### config.mk
export PLATFORM = ihp-sg13g2
export DESIGN_NAME = ow_slot_engine
export DESIGN_NICKNAME = d
export VERILOG_FILES = /design/src/rtl/ow_slot_engine.sv
export SDC_FILE = /design/constraint.sdc
export NUM_CORES = 1
export LEC_CHECK = 0
export ABC_AREA = 1
export BUFFER_PORTS_ARGS = -buffer_cell sg13g2_buf_2
export CAP_MARGIN = 20
export CELL_PAD_IN_SITES_DETAIL_PLACEMENT = 0
export CELL_PAD_IN_SITES_GLOBAL_PLACEMENT = 2
export CORE_MARGIN = 35
export CORE_UTILIZATION = 35
export CTS_CLUSTER_SIZE = 8
export DETAILED_ROUTE_END_ITERATION = 16
export PLACE_DENSITY = 0.86
export RECOVER_POWER = 100
export SLEW_MARGIN = 20
export SYNTH_ARGS = -nofsm -noshare
export SYNTH_HDL_FRONTEND = slang
export SYNTH_SLANG_ARGS = --single-unit
### constraint.sdc
create_clock -name clk -period 1.77 [get_ports clk]
set_input_delay 0.0885 -clock clk [delete_from_list [all_inputs] [get_ports clk]]
set_output_delay 0.0885 -clock clk [all_outputs]
set_load 0.005 [all_outputs]
### src/rtl/ow_slot_engine.sv
// Multi-channel 1-Wire master slot engine: reset/presence, write-bit and read-bit
// slots on one of CH open-drain lines, timings scaled by CLK_PER_US.

module ow_lane #(
  parameter int CHW = 2,
  parameter int IDX = 0
) (
  input  logic           clk,
  input  logic           rst,
  input  logic           dq_in,
  input  logic           drive,
  input  logic [CHW-1:0] ch_sel,
  output logic           dq_sync,
  output logic           dq_ena
);
  logic meta;

  // Idle bus is high, so the synchroniser resets to 1 to avoid a false presence.
  always_ff @(posedge clk or posedge rst) begin
    if (rst) begin
      meta    <= 1'b1;
      dq_sync <= 1'b1;
    end else begin
      meta    <= dq_in;
      dq_sync <= meta;
    end
  end

  assign dq_ena = drive && (ch_sel == CHW'(IDX));
endmodule

module ow_slot_engine #(
  parameter int CH         = 4,
  parameter int CLK_PER_US = 8,
  parameter int T_RSTL     = 480,
  parameter int T_PDW      = 70,
  parameter int T_RSTH     = 410,
  parameter int T_SLOT     = 65,
  parameter int T_LOW1     = 6,
  parameter int T_LOW0     = 60,
  parameter int T_RDS      = 15,
  parameter int T_REC      = 5,
  localparam int CHW       = (CH > 1) ? $clog2(CH) : 1
) (
  input  logic           clk,
  input  logic           rst,
  input  logic           cmd_valid,
  output logic           cmd_ready,
  input  logic [1:0]     cmd_op,
  input  logic [CHW-1:0] cmd_ch,
  input  logic           cmd_wbit,
  output logic           rsp_valid,
  output logic           rsp_bit,
  output logic           rsp_err,
  input  logic [CH-1:0]  dq_in,
  output logic [CH-1:0]  dq_out,
  output logic [CH-1:0]  dq_ena
);
  localparam logic [15:0] C_RSTL = 16'(T_RSTL * CLK_PER_US);
  localparam logic [15:0] C_PDW  = 16'(T_PDW  * CLK_PER_US);
  localparam logic [15:0] C_RSTH = 16'(T_RSTH * CLK_PER_US);
  localparam logic [15:0] C_SLOT = 16'(T_SLOT * CLK_PER_US);
  localparam logic [15:0] C_LOW1 = 16'(T_LOW1 * CLK_PER_US);
  localparam logic [15:0] C_LOW0 = 16'(T_LOW0 * CLK_PER_US);
  localparam logic [15:0] C_RDS  = 16'(T_RDS  * CLK_PER_US);
  localparam logic [15:0] C_REC  = 16'(T_REC  * CLK_PER_US);

  if (!(CH >= 1 && CH <= 16 && CLK_PER_US >= 1 && T_LOW1 >= 1 && T_REC >= 1 &&
        T_LOW1 < T_RDS && T_RDS < T_SLOT && T_LOW0 < T_SLOT && T_PDW >= 1 &&
        T_PDW < T_RSTH && T_RSTL >= 1 && T_RSTL * CLK_PER_US < 65536 &&
        T_RSTH * CLK_PER_US < 65536)) begin : g_param_check
    $error("ow_slot_engine: illegal parameter set");
  end

  typedef enum logic [2:0] {IDLE, RST_LO, RST_HI, SLOT, REC, RESP} state_t;

  state_t         state, state_d;
  logic [15:0]    cnt;
  logic           cnt_clr, accept, illegal, drive;
  logic [CHW-1:0] ch_q;
  logic           rd_q, wbit_q;
  logic [CH-1:0]  dq_sync;
  logic [15:0]    low_len;

  assign illegal = (cmd_op == 2'b11) || (int'(cmd_ch) >= CH);
  assign low_len = (rd_q || wbit_q) ? C_LOW1 : C_LOW0;

  always_ff @(posedge clk or posedge rst) begin
    if (rst) state <= IDLE;
    else     state <= state_d;
  end

  always_comb begin
    state_d   = state;
    cnt_clr   = 1'b0;
    accept    = 1'b0;
    drive     = 1'b0;
    cmd_ready = 1'b0;
    rsp_valid = 1'b0;
    case (state)
      IDLE: begin
        cmd_ready = 1'b1;
        if (cmd_valid) begin
          accept  = 1'b1;
          cnt_clr = 1'b1;
          if (illegal)               state_d = RESP;
          else if (cmd_op == 2'b00)  state_d = RST_LO;
          else                       state_d = SLOT;
        end
      end
      RST_LO: begin
        drive = 1'b1;
        if (cnt == C_RSTL - 16'd1) begin
          state_d = RST_HI;
          cnt_clr = 1'b1;
        end
      end
      RST_HI: begin
        if (cnt == C_RSTH - 16'd1) begin
          state_d = RESP;
          cnt_clr = 1'b1;
        end
      end
      SLOT: begin
        drive = (cnt < low_len);
        if (cnt == C_SLOT - 16'd1) begin
          state_d = REC;
          cnt_clr = 1'b1;
        end
      end
      REC: begin
        if (cnt == C_REC - 16'd1) begin
          state_d = RESP;
          cnt_clr = 1'b1;
        end
      end
      RESP: begin
        rsp_valid = 1'b1;
        state_d   = IDLE;
      end
      default: state_d = IDLE;
    endcase
  end

  // rsp_bit/rsp_err are preset at acceptance and overwritten at the sample point.
  always_ff @(posedge clk or posedge rst) begin
    if (rst) begin
      cnt     <= '0;
      ch_q    <= '0;
      rd_q    <= 1'b0;
      wbit_q  <= 1'b0;
      rsp_bit <= 1'b0;
      rsp_err <= 1'b0;
    end else begin
      cnt <= cnt_clr ? '0 : cnt + 16'd1;
      if (accept) begin
        ch_q    <= cmd_ch;
        rd_q    <= (cmd_op == 2'b10);
        wbit_q  <= cmd_wbit;
        rsp_bit <= (cmd_op == 2'b01) && !illegal && cmd_wbit;
        rsp_err <= illegal;
      end
      if (state == RST_HI && cnt == C_PDW - 16'd1) begin
        rsp_bit <= ~dq_sync[ch_q];
        rsp_err <= dq_sync[ch_q];
      end
      if (state == SLOT && rd_q && cnt == C_RDS - 16'd1)
        rsp_bit <= dq_sync[ch_q];
    end
  end

  for (genvar i = 0; i < CH; i++) begin : g_lane
    ow_lane #(.CHW(CHW), .IDX(i)) u_lane (
      .clk     (clk),
      .rst     (rst),
      .dq_in   (dq_in[i]),
      .drive   (drive),
      .ch_sel  (ch_q),
      .dq_sync (dq_sync[i]),
      .dq_ena  (dq_ena[i])
    );
  end

  assign dq_out = '0;
endmodule

# Yosys cells after proc, flatten, opt, wreduce, memory -nomap -nowiden
# Cells that the tools add are included.
op_classes:
  n_shift: 0
  bitwise: 1
  div_mod_pow: 0
  n_mul: 0
  muxes: 27
  n_reduce_logical: 17
  order_cmp: 2
  add_sub_neg: 1
  n_eq_ne: 22
ops:
  columns: ["operator", "count"]
  rows:
  - ["equality test 16 x 10 -> 1 bit, second input constant", 2]
  - ["equality test 16 x 12 -> 1 bit, second input constant", 2]
  - ["two-way mux 3 bit", 6]
  - ["adder 16 x 1 -> 16 bit, second input constant", 1]
  - ["equality test 16 x 6 -> 1 bit, second input constant", 1]
  - ["equality test 16 x 7 -> 1 bit, second input constant", 1]
  - ["less-than comparator 16 x 9 -> 1 bit", 1]
  - ["two-way mux 16 bit", 1]
  - ["case mux 3 bit (5 select lines)", 1]
  - ["two-way mux 1 bit", 14]
  - ["inequality test 2 bit, second input constant", 5]
  - ["logical AND 1 bit", 9]
  - ["two-way mux 9 bit", 1]
  - ["equality test 2 bit, second input constant", 4]
  - ["equality test 3 x 2 -> 1 bit, second input constant", 2]
  - ["equality test 3 bit, second input constant", 2]
  - ["case mux 1 bit (5 select lines)", 1]
  - ["AND reduction 5 bit", 1]
  - ["equality test 2 x 1 -> 1 bit, second input constant", 2]
  - ["logical NOT 2 bit", 2]
  - ["equality test 3 x 1 -> 1 bit, second input constant", 1]
  - ["logical NOT 3 bit", 1]
  - ["less-than comparator 2 x 3 -> 1 bit, second input constant", 1]
  - ["nonzero test 3 bit", 1]
  - ["7 further kinds", 7]
word_totals:
  rom_bits: 0
  inputBits: 12
  latch_bits: 0
  out_inout_bits: 12
  reg_bits: 33
  n_memories: 0
  mem_bits_rw: 0

# Longest topological paths before layout
# Gate-level depths: netlist (run 1).
depth:
  word_depth: 7
  ltp_mapped: 12

# Cells and area by module
# From an unflattened synthesis (run 1), not the netlist that was laid out.
unflattened:
  cells_unflattened: 236
  hier_area_um2: 3340.3
by_module_without_submodules:
  columns: ["mod", "cells_each", "area_each_um2", "n_inst"]
  rows:
  - ["ow_slot_engine", 206, 2781.5, 1]
  - ["ow_lane at g_lane[1].u_lane ...", 8, 141.5, 2]
  - ["ow_lane at g_lane[0].u_lane ...", 7, 137.9, 2]

# Least setup slack after synthesis (run 1)
# No wires, ideal clock.
synth_timing:
  path_kind: "register to register"
  startpoint: "register cnt[0]"
  endpoint: "register cnt[15]"
  path_stages_with_launch: 8
  arrival_ps: 1156
  setup_ps: 119
  slack_ps: 495
  synth_period_minus_slack_ps: 1275
  path_cell_list: "dfrbpq_1 -> nand3_1 -> nor3_2 -> nand4_1 -> nor3_2 -> nand3_1 -> nand2_1 -> nor2b_2"
synth_between:
  elab_chain_cells: 4
  word_cells_on_any_way: 11
synth_lines:
  columns: ["element", "line", "source"]
  rows:
  - ["start: declaration", "78", "logic [15:0] cnt;"]
  - ["start signal: assignment", "155", "cnt <= cnt_clr ? '0 : cnt + 16'd1;"]
  - ["branches (longest 3 deep; another with adder 16 x 1 -> 16 bit)", null, null]
  - ["two-way mux 16 bit *", "155", null]
# Mark *: on every way between the ends.
# A chain may end at the register's enable or synchronous reset.

# Worst setup path in the final report (run 1)
layout_timing:
  startpoint: "register cnt[0]"
  endpoint: "register cnt[3]"
# Same word-level chain as after synthesis.

==> impl_metrics.ini, run 1 <==
[run_status]
status = finished, final reports clean

[worst_setup_path]
worstPathRequired_ns = 1.87
crit_chain = nand3_1 > nor3_2 > nand2_1 > nor3_1 > nand2b_1 > nand2_1 > nor2_1 > inv_1 > buf_1 > a21oi_1
reg2reg_slack_ns = 0.24
cpPeakStageDelay_ns = 0.21
slowest_stage = dfrbpq_1
crit_top_cell = nand2_1
path_buf_inv = 2
critPathCaptureType = flop
reg2reg_to = cnt[3]
r2r_start = cnt[0]
critical_path_depth = 10
crit_type = flop to flop
reg2regPathDepth = 10
path_max_fanout = 8
cp_top_family = simple AND/OR/NAND/NOR gates
cp_data_arrival_time_ns = 1.63
worst_setup_path_start_kind = flop

[die]
nWellTaps = 0
die_width_um = 165
die_area_um2 = 27300
core_um2 = 8620
rows = 24
chipHeight_um = 165
ios = 24
start_util_pct = 36.7

[job]
cap_viol_max_count = 0

[power]
pwr-share-comb_pct = 22.5
p_int_mw = 1.61
swShare_pct = 25.2
p_sw_mw = 0.543
p_per_area_nw_per_um2 = 605
ir_drop_v = 0.00287
finalPower_mw = 2.16
power.static_leakage_nw = 322
clockPowerShare_pct = 17.5
pwr-share-seq_pct = 60.1

[cts]
cts_made_buffers = 9
cts_tree = done
clock_sinks = 33
clk_pin_slew_worst_paths_ns = 0.04
root_buffer = buf_4
clk_latency_ns = 0.22
h-tree-depth = 3
clockBufferDepth = 2
ctsResizeCount = 0
cts_setup_buffers = 0
cts-hold-fix-buffers = 4

[sta]
slew_headroom_pct = 86.0
rsz0062_at_grt = false
fin_skew_ns = 0.00324
drv_fanout = 0
min_period_ns = 1.53
setup_viol = 0
max_freq_mhz = 652
hold_viol_final = 0
slew_violations = 0
tns_ns = 0
fin_crit_sh_pct = 86.7
worst_pin_slew_ns = 0.351

[layout]
layout-drive-gt1-share_pct = 8.24
final_cell_count_no_fill = 267
multiInputGateArea_um2 = 1290
antenna_cells = 0
syn_to_final_growth_pct = 12.6
final_nets = 274
mostFrequentLayoutCells = nor2_1, inv_1, nand2_1, dfrbpq_1, nor3_1
seq_area_um2 = 1620
nFillCells = 578

[global_route]
antenna_found_initial = 0
grt_remaining_overflow = 0
grt_pass1_wl_um = 8980
grt.total_usage_pct = 3.00
grt_max_degree = 9
first_global_vias = 1519

[drt]
route.metal4.wl_um = 56
wl_metal3_um = 2540
routed_wirelength_um = 5570
firstDrtPassIters = 4
drt-metal2-wl_um = 2980
via_per_inst = 5.48
vias = 1462
post-route-drc-count = 0
routedWlPerCell_um = 20.9
ant_nets = 0
drt_iter0_markers = 64

[logic_synthesis]
ys_ff_latch = 33
synth_flop_cell = dfrbpq_1
syn_area_per_cell_um2 = 14.0
synth.distinct_cells = 23
synthCells = 226
syn-cell-area_um2 = 3170
synth_warnings = 1
ys_seq_area_share_pct = 51.1

[min_path]
hold_path_class = input pin to flop
worstHoldEndpoint = ch_q[0]
hold_depth = 3
hp-start = cmd_ch[0]

[place]
hpwl_um = 4540
io_buffer_count = 19
placed_cells = 247
place.gp.congestion = 0.501
-- metal layers --
layer	up-vias	share of wire (%)	GRT usage, %
Metal2	631	53	6.95
Metal4	0	1.0	0
Metal3	15	46	5.22
Metal1	816	-	-
Metal5	-	0	0
-- sequential cells by signal, summed over array words and instances, names as in the netlist --
register / count
state: 3
g_lane.u_lane.meta: 4
cnt: 16
rsp_err: 1
g_lane.u_lane.dq_sync: 4
rsp_bit: 1
wbit_q: 1
ch_q: 2
rd_q: 1
-- power groups by stage --
stage,logic [mW],registers (mW),clock network (mW)
6_report,0.484,1.29,0.376
5_1_grt,0.554,1.31,0.426
4_1_cts,0.511,1.30,0.388
3_5_place_dp,0.502,1.31,0
3_3_place_gp,0.496,1.31,0
2_1_floorplan,0.360,1.29,0
-- cell families after synthesis --
group,Yosys count,synth area share [%]
buf+inv,41,7.62
compound gates,12,3.55
xor+xnor,2,0.917
simple gates,135,35.5
mux,2,1.15
other cells,1,0.229
flops,33,51.1
-- Yosys cell counts, types with 2 or more instances --
cell type / instances / area share, %
nand4_1: 4 / 1.4
o21ai_1: 4 / 1.1
mux2_1: 2 / 1.1
xor2_1: 2 / 0.92
nor3_2: 2 / 1.0
dfrbpq_1: 33 / 51
a21oi_1: 6 / 1.7
nor2b_1: 6 / 1.7
nor3_1: 21 / 6.0
nand2_1: 37 / 8.5
a22oi_1: 2 / 0.69
nor2_1: 39 / 8.9
buf_1: 8 / 1.8
nand2b_1: 6 / 1.7
inv_1: 32 / 5.5
nand3_1: 15 / 4.3
-- worst max-delay path by stage --
stage                    to    from
detailed placement   cnt[3]  cnt[0]
finish               cnt[3]  cnt[0]
CTS                  cnt[3]  cnt[0]
global route         cnt[3]  cnt[0]
floorplan           cnt[15]  cnt[0]
global placement     cnt[5]  cnt[5]
-- worst register-to-register path, stage delays in order, from the launching register on --
cell	delay [ns]
dfrbpq_1	0.21
nand3_1	0.17
nor3_2	0.19
nand2_1	0.13
nor3_1	0.16
nand2b_1	0.09
nand2_1	0.05
nor2_1	0.04
inv_1	0.13
buf_1	0.20
a21oi_1	0.07
-- final cells by class --
class / instances / area share, %
Clock buffer: 9 / 3.67
Clock inverter: 7 / 1.07
Inverter: 32 / 4.89
Multi-Input combinational cell: 151 / 36.3
Sequential cell: 33 / 45.4
Tie cell: 4 / 0.815
Timing Repair Buffer: 31 / 7.89
-- through the flow --
stage	setup WS (ns)	hold WS, ns	util (%)	area, um2
after detailed placement	0.268	0.186	38.9	3350
final	0.235	0.0428	41.3	3560
after global routing	0.0716	0.0271	41.3	3560
after global placement	0.297	0.184	38.9	3350
after floorplan	0.495	0.139	-	3190
after CTS	0.260	0.0315	41.6	3590
No activity file was read; power rests on OpenSTA's default activity.
==> run 2: changes to the inputs <==
clock period = 1.6 ns   (was 1.77 ns; I/O delays follow)
==> run 2 against run 1 <==
Critical path depth stayed put. First-iteration DRC count is 25% higher. Via count is 2.1% higher. Clock skew is 0.0018 ns higher. Register-to-register slack worse by 0.08 ns. Sequential share of layout area is 0.25 points lower. Die area stayed put. Clock power is 14% higher. Non-clock buffer count is 1 higher. Sequential cell count stayed put. Hold slack worse by 0.010 ns.
==> impl_metrics.ini, run 2 (synthesis results as in run 1) <==
[run_status]
status = finished, final reports clean

[sta]
slew_headroom_pct = 89.6
min_period_ns = 1.45
setup_viol = 0
drv_fanout = 0
whs_ns = 0.0324
tns_ns = 0
hold_viol_final = 0
rsz0062_at_grt = false
fin_crit_sh_pct = 90.4
fin_skew_ns = 0.00508
max_freq_mhz = 691
worst_pin_slew_ns = 0.261
slew_violations = 0

[place]
io_buffer_count = 19
place.gp.congestion = 0.496
hpwl_um = 4590

[power]
power.static_leakage_nw = 322
pwr-share-comb_pct = 22.4
p_per_area_nw_per_um2 = 671
pwr-share-seq_pct = 59.7
p_int_mw = 1.79
ir_drop_v = 0.00382
clockPowerShare_pct = 17.9
swShare_pct = 25.6
p_sw_mw = 0.616

[die]
nWellTaps = 0
die_area_um2 = 27300
die_width_um = 165
core_um2 = 8620
chipHeight_um = 165
start_util_pct = 36.7
rows = 24
ios = 24

[layout]
antenna_cells = 0
layout-drive-gt1-share_pct = 9.33
largest_reg_flops = 16
final_nets = 275
mostFrequentLayoutCells = inv_1, nor2_1, nand2_1, dfrbpq_1, nor3_1
top_regs = cnt: 16 flops, g_lane.u_lane.dq_sync: 4 flops, g_lane.u_lane.meta: 4 flops
syn_to_final_growth_pct = 13.2
final_common_cell = inv_1
nFillCells = 569
seq_area_um2 = 1620
multiInputGateArea_um2 = 1300
top_register = cnt

[cts]
cts_made_buffers = 9
clockBufferDepth = 2
clk_latency_ns = 0.22
h-tree-depth = 3
clk_pin_slew_worst_paths_ns = 0.04
root_buffer = buf_4
cts_tree = done
clock_sinks = 33
cts_setup_buffers = 0

[job]
cap_viol_max_count = 0

[worst_setup_path]
worstPathRequired_ns = 1.70
cp_data_arrival_time_ns = 1.55
worst_setup_path_start_kind = flop
crit_type = flop to flop
critPathCaptureType = flop
path_max_fanout = 5
reg2reg_slack_ns = 0.15

[drt]
via_per_inst = 5.57
ant_nets = 0
drt_iter0_markers = 80
post-route-drc-count = 0
routed_wirelength_um = 6010
vias = 1493
routedWlPerCell_um = 22.4
firstDrtPassIters = 4

[global_route]
grt_remaining_overflow = 0
antenna_found_initial = 0
first_global_vias = 1569
grt_pass1_wl_um = 9280
grt.total_usage_pct = 3.11
grt_max_degree = 9

[min_path]
hold_path_class = input pin to flop
run 2: changes by cell type in the layout (fill, tap and decap cells not counted):
| cell | change |
|---|---|
| buf_2 | +1 |
| nor2_1 | -1 |
| nor2_2 | +1 |
| nor3_1 | -1 |
| nor3_2 | +1 |
run 2: through the flow:
stage	power (mW)	area, um2	instances	setup WS [ns]	utilization (%)
after floorplan	1.82	3190	229	0.325	-
after global placement	2.00	3360	248	0.224	39.0
after detailed placement	2.01	3360	248	0.152	39.0
after CTS	2.45	3590	268	0.113	41.7
after global routing	2.56	3580	268	0.0155	41.6
final	2.40	3580	268	0.153	41.6
run 2: routing by layer:
layer / track usage, % / routed length (um)
Metal4: 0 / 82
Metal2: 7.21 / 3200
Metal3: 5.42 / 2720
Metal5: 0 / 0
run 2: path summary, 6_finish.rpt:
path                                             from                       end  cells after the start
worst max-delay path                           cnt[0]                   cnt[12]                     10
worst min-delay path                        cmd_ch[0]                   ch_q[0]                      3
worst max register to register                 cnt[0]                   cnt[12]                     10
worst min register to register  g_lane[1].u_lane.meta  g_lane[1].u_lane.dq_sync                      0
max in group asynchronous                         rst                   ch_q[1]                      3
min in group asynchronous                         rst                   cnt[10]                      2
run 2: area by class of cell:
cell class / instances / share of cell area, %
Clock inverter: 7 / 1.06
Multi-Input combinational cell: 151 / 36.4
Timing Repair Buffer: 32 / 8.10
Sequential cell: 33 / 45.1
Clock buffer: 9 / 3.65
Tie cell: 4 / 0.810
Inverter: 32 / 4.86
run 2: what timing repair did:
| action | in CTS | in global routing |
|---|---|---|
| hold endpoints to repair | 4 | 0 |
| gates resized for setup | 0 | 2 |
| setup endpoints to repair | 0 | 9 |
| hold buffers | 4 | 0 |
run 2: power groups by stage:
stage	Sequential [mW]	Clock (mW)	Combinational, mW
4_1_cts	1.44	0.445	0.568
2_1_floorplan	1.42	0	0.398
5_1_grt	1.45	0.482	0.624
3_3_place_gp	1.45	0	0.554
3_5_place_dp	1.45	0	0.557
6_report	1.43	0.430	0.540
run 2: critical path: stages (launching register included):
cell	delay [ns]
dfrbpq_1	0.21
nand3_1	0.19
nor3_2	0.19
nand2_1	0.14
nor3_1	0.15
nand2b_1	0.09
nand2_1	0.05
nor2_1	0.05
inv_1	0.07
buf_1	0.14
nor3_1	0.06
==> run 3: changes to the inputs <==
CELL_PAD_IN_SITES_DETAIL_PLACEMENT = 2   (was 0)
==> run 3 against run 2 <==
Power increased by 1.6%. Register-to-register slack improved by 0.02 ns. Worst setup slack improved by 0.022 ns. Die area unchanged. Cell count unchanged. Non-clock buffer count unchanged. Clock skew increased by 0.00066 ns. Critical endpoint unchanged. Sequential cell count unchanged. Hold slack got worse by 0.0047 ns. Cell area about the same. Critical path depth increased by 1. Sequential share of layout area about the same.
==> impl_metrics.ini, run 3 (synthesis results as in run 1) <==
[run_status]
status = finished, final reports clean

[cts]
cts_setup_buffers = 0
cts_tree = done
clk_latency_ns = 0.23
clk_pin_slew_worst_paths_ns = 0.04
root_buffer = buf_4
cts_made_buffers = 9
clockBufferDepth = 2
clock_sinks = 33
h-tree-depth = 3

[sta]
setup_viol = 0
slew_violations = 0
rsz0062_at_grt = false
drv_fanout = 0
worst_slack_ns = 0.175
hold_viol_final = 0
slew_headroom_pct = 90.4
worst_pin_slew_ns = 0.241
max_freq_mhz = 702
fin_crit_sh_pct = 89.0
min_period_ns = 1.42
fin_skew_ns = 0.00574
tns_ns = 0

[global_route]
grt_max_degree = 9
grt.total_usage_pct = 3.76
grt_remaining_overflow = 0
antenna_found_initial = 0
first_global_vias = 1692
grt_pass1_wl_um = 11100

[power]
clockPowerShare_pct = 18.0
pwr-share-seq_pct = 58.9
power.static_leakage_nw = 318
pwr-share-comb_pct = 23.1
swShare_pct = 26.7
ir_drop_v = 0.00576
p_int_mw = 1.79
p_sw_mw = 0.653
finalPower_mw = 2.44
p_per_area_nw_per_um2 = 681

[die]
rows = 24
die_area_um2 = 27300
nWellTaps = 0
die_width_um = 165
ios = 24
chipHeight_um = 165
core_um2 = 8620
start_util_pct = 36.7

[layout]
layout-drive-gt1-share_pct = 9.70
seq_area_um2 = 1620
final_nets = 275
mostFrequentLayoutCells = inv_1, nor2_1, nand2_1, dfrbpq_1, nor3_1
multiInputGateArea_um2 = 1300
final_common_cell = inv_1
top_regs = cnt: 16 flops, g_lane.u_lane.dq_sync: 4 flops, g_lane.u_lane.meta: 4 flops
fin_util_pct = 41.6
largest_reg_flops = 16
syn_to_final_growth_pct = 13.2
final_cell_count_no_fill = 268
top_register = cnt
nFillCells = 611
antenna_cells = 0

[drt]
post-route-drc-count = 0
firstDrtPassIters = 4
via_per_inst = 5.68
routedWlPerCell_um = 26.1
drt_iter0_markers = 45
ant_nets = 0
vias = 1521
routed_wirelength_um = 7000

[worst_setup_path]
reg2reg_slack_ns = 0.18
worstPathRequired_ns = 1.71
path_max_fanout = 5
cp_data_arrival_time_ns = 1.53
crit_type = flop to flop
critPathCaptureType = flop
worst_setup_path_start_kind = flop

[place]
io_buffer_count = 19
hpwl_um = 5580
placed_cells = 248
place.gp.congestion = 0.496
dp_slack_ns = 0.126

[job]
cap_viol_max_count = 0

[min_path]
hold_path_class = input pin to flop
run 3: cell types whose count changed in the layout (fill, tap and decap cells not counted):
cell,previous run,this run
buf_1,16,15
buf_2,12,13
run 3: final timing paths:
check	from	endpoint	cells after the start
setup / recovery	cnt[0]	cnt[12]	11
setup reg to reg	cnt[0]	cnt[12]	11
min in group asynchronous	rst	cnt[10]	2
hold / removal	cmd_ch[1]	ch_q[1]	3
max in group asynchronous	rst	cnt[5]	3
hold reg to reg	g_lane[3].u_lane.meta	g_lane[3].u_lane.dq_sync	0
run 3: metal layers:
| metal | share of wire, % | vias up | global-route usage, % | wire (um) |
|---|---|---|---|---|
| Metal1 | - | 816 | - | - |
| Metal2 | 56 | 692 | 9.57 | 3940 |
| Metal3 | 43 | 13 | 5.86 | 3010 |
| Metal4 | 0.76 | 0 | 0 | 53 |
| Metal5 | 0 | - | 0 | 0 |
run 3: area by class of cell:
| class | instances | area share [%] |
|---|---|---|
| Clock buffer | 9 | 3.64 |
| Sequential cell | 33 | 45.1 |
| Clock inverter | 7 | 1.06 |
| Tie cell | 4 | 0.810 |
| Inverter | 32 | 4.86 |
| Timing Repair Buffer | 32 | 8.15 |
| Multi-Input combinational cell | 151 | 36.4 |
run 3: power groups by stage:
stage	clock network (mW)	registers, mW	logic, mW
after CTS	0.447	1.44	0.591
final	0.439	1.44	0.564
after global routing	0.494	1.46	0.646
after floorplan	0	1.42	0.398
after global placement	0	1.45	0.554
after detailed placement	0	1.46	0.581
run 3: through the flow:
| stage | hold slack (ns) | area (um2) |
|---|---|---|
| 2_1_floorplan | 0.131 | 3190 |
| 6_report | 0.0277 | 3590 |
| 5_1_grt | 0.00945 | 3590 |
| 3_3_place_gp | 0.184 | 3360 |
| 4_1_cts | 0.0242 | 3590 |
| 3_5_place_dp | 0.188 | 3360 |
run 3: worst max-delay path: stages, from the launching register on:
cell      delay, ns
dfrbpq_1       0.21
nand3_1        0.18
nand2b_1       0.18
nor2_1         0.08
nand3_1        0.12
nor2_1         0.11
nand2b_1       0.07
nand2_1        0.04
nor2_1         0.04
inv_1          0.07
buf_1          0.15
nor3_1         0.06
run 3: timing repair:
action | 4_1_cts | 5_1_grt
resized for setup | 0 | 2
setup endpoints to repair | 0 | 12
hold buffers | 4 | 0
endpoints found under the hold margin | 4 | 0
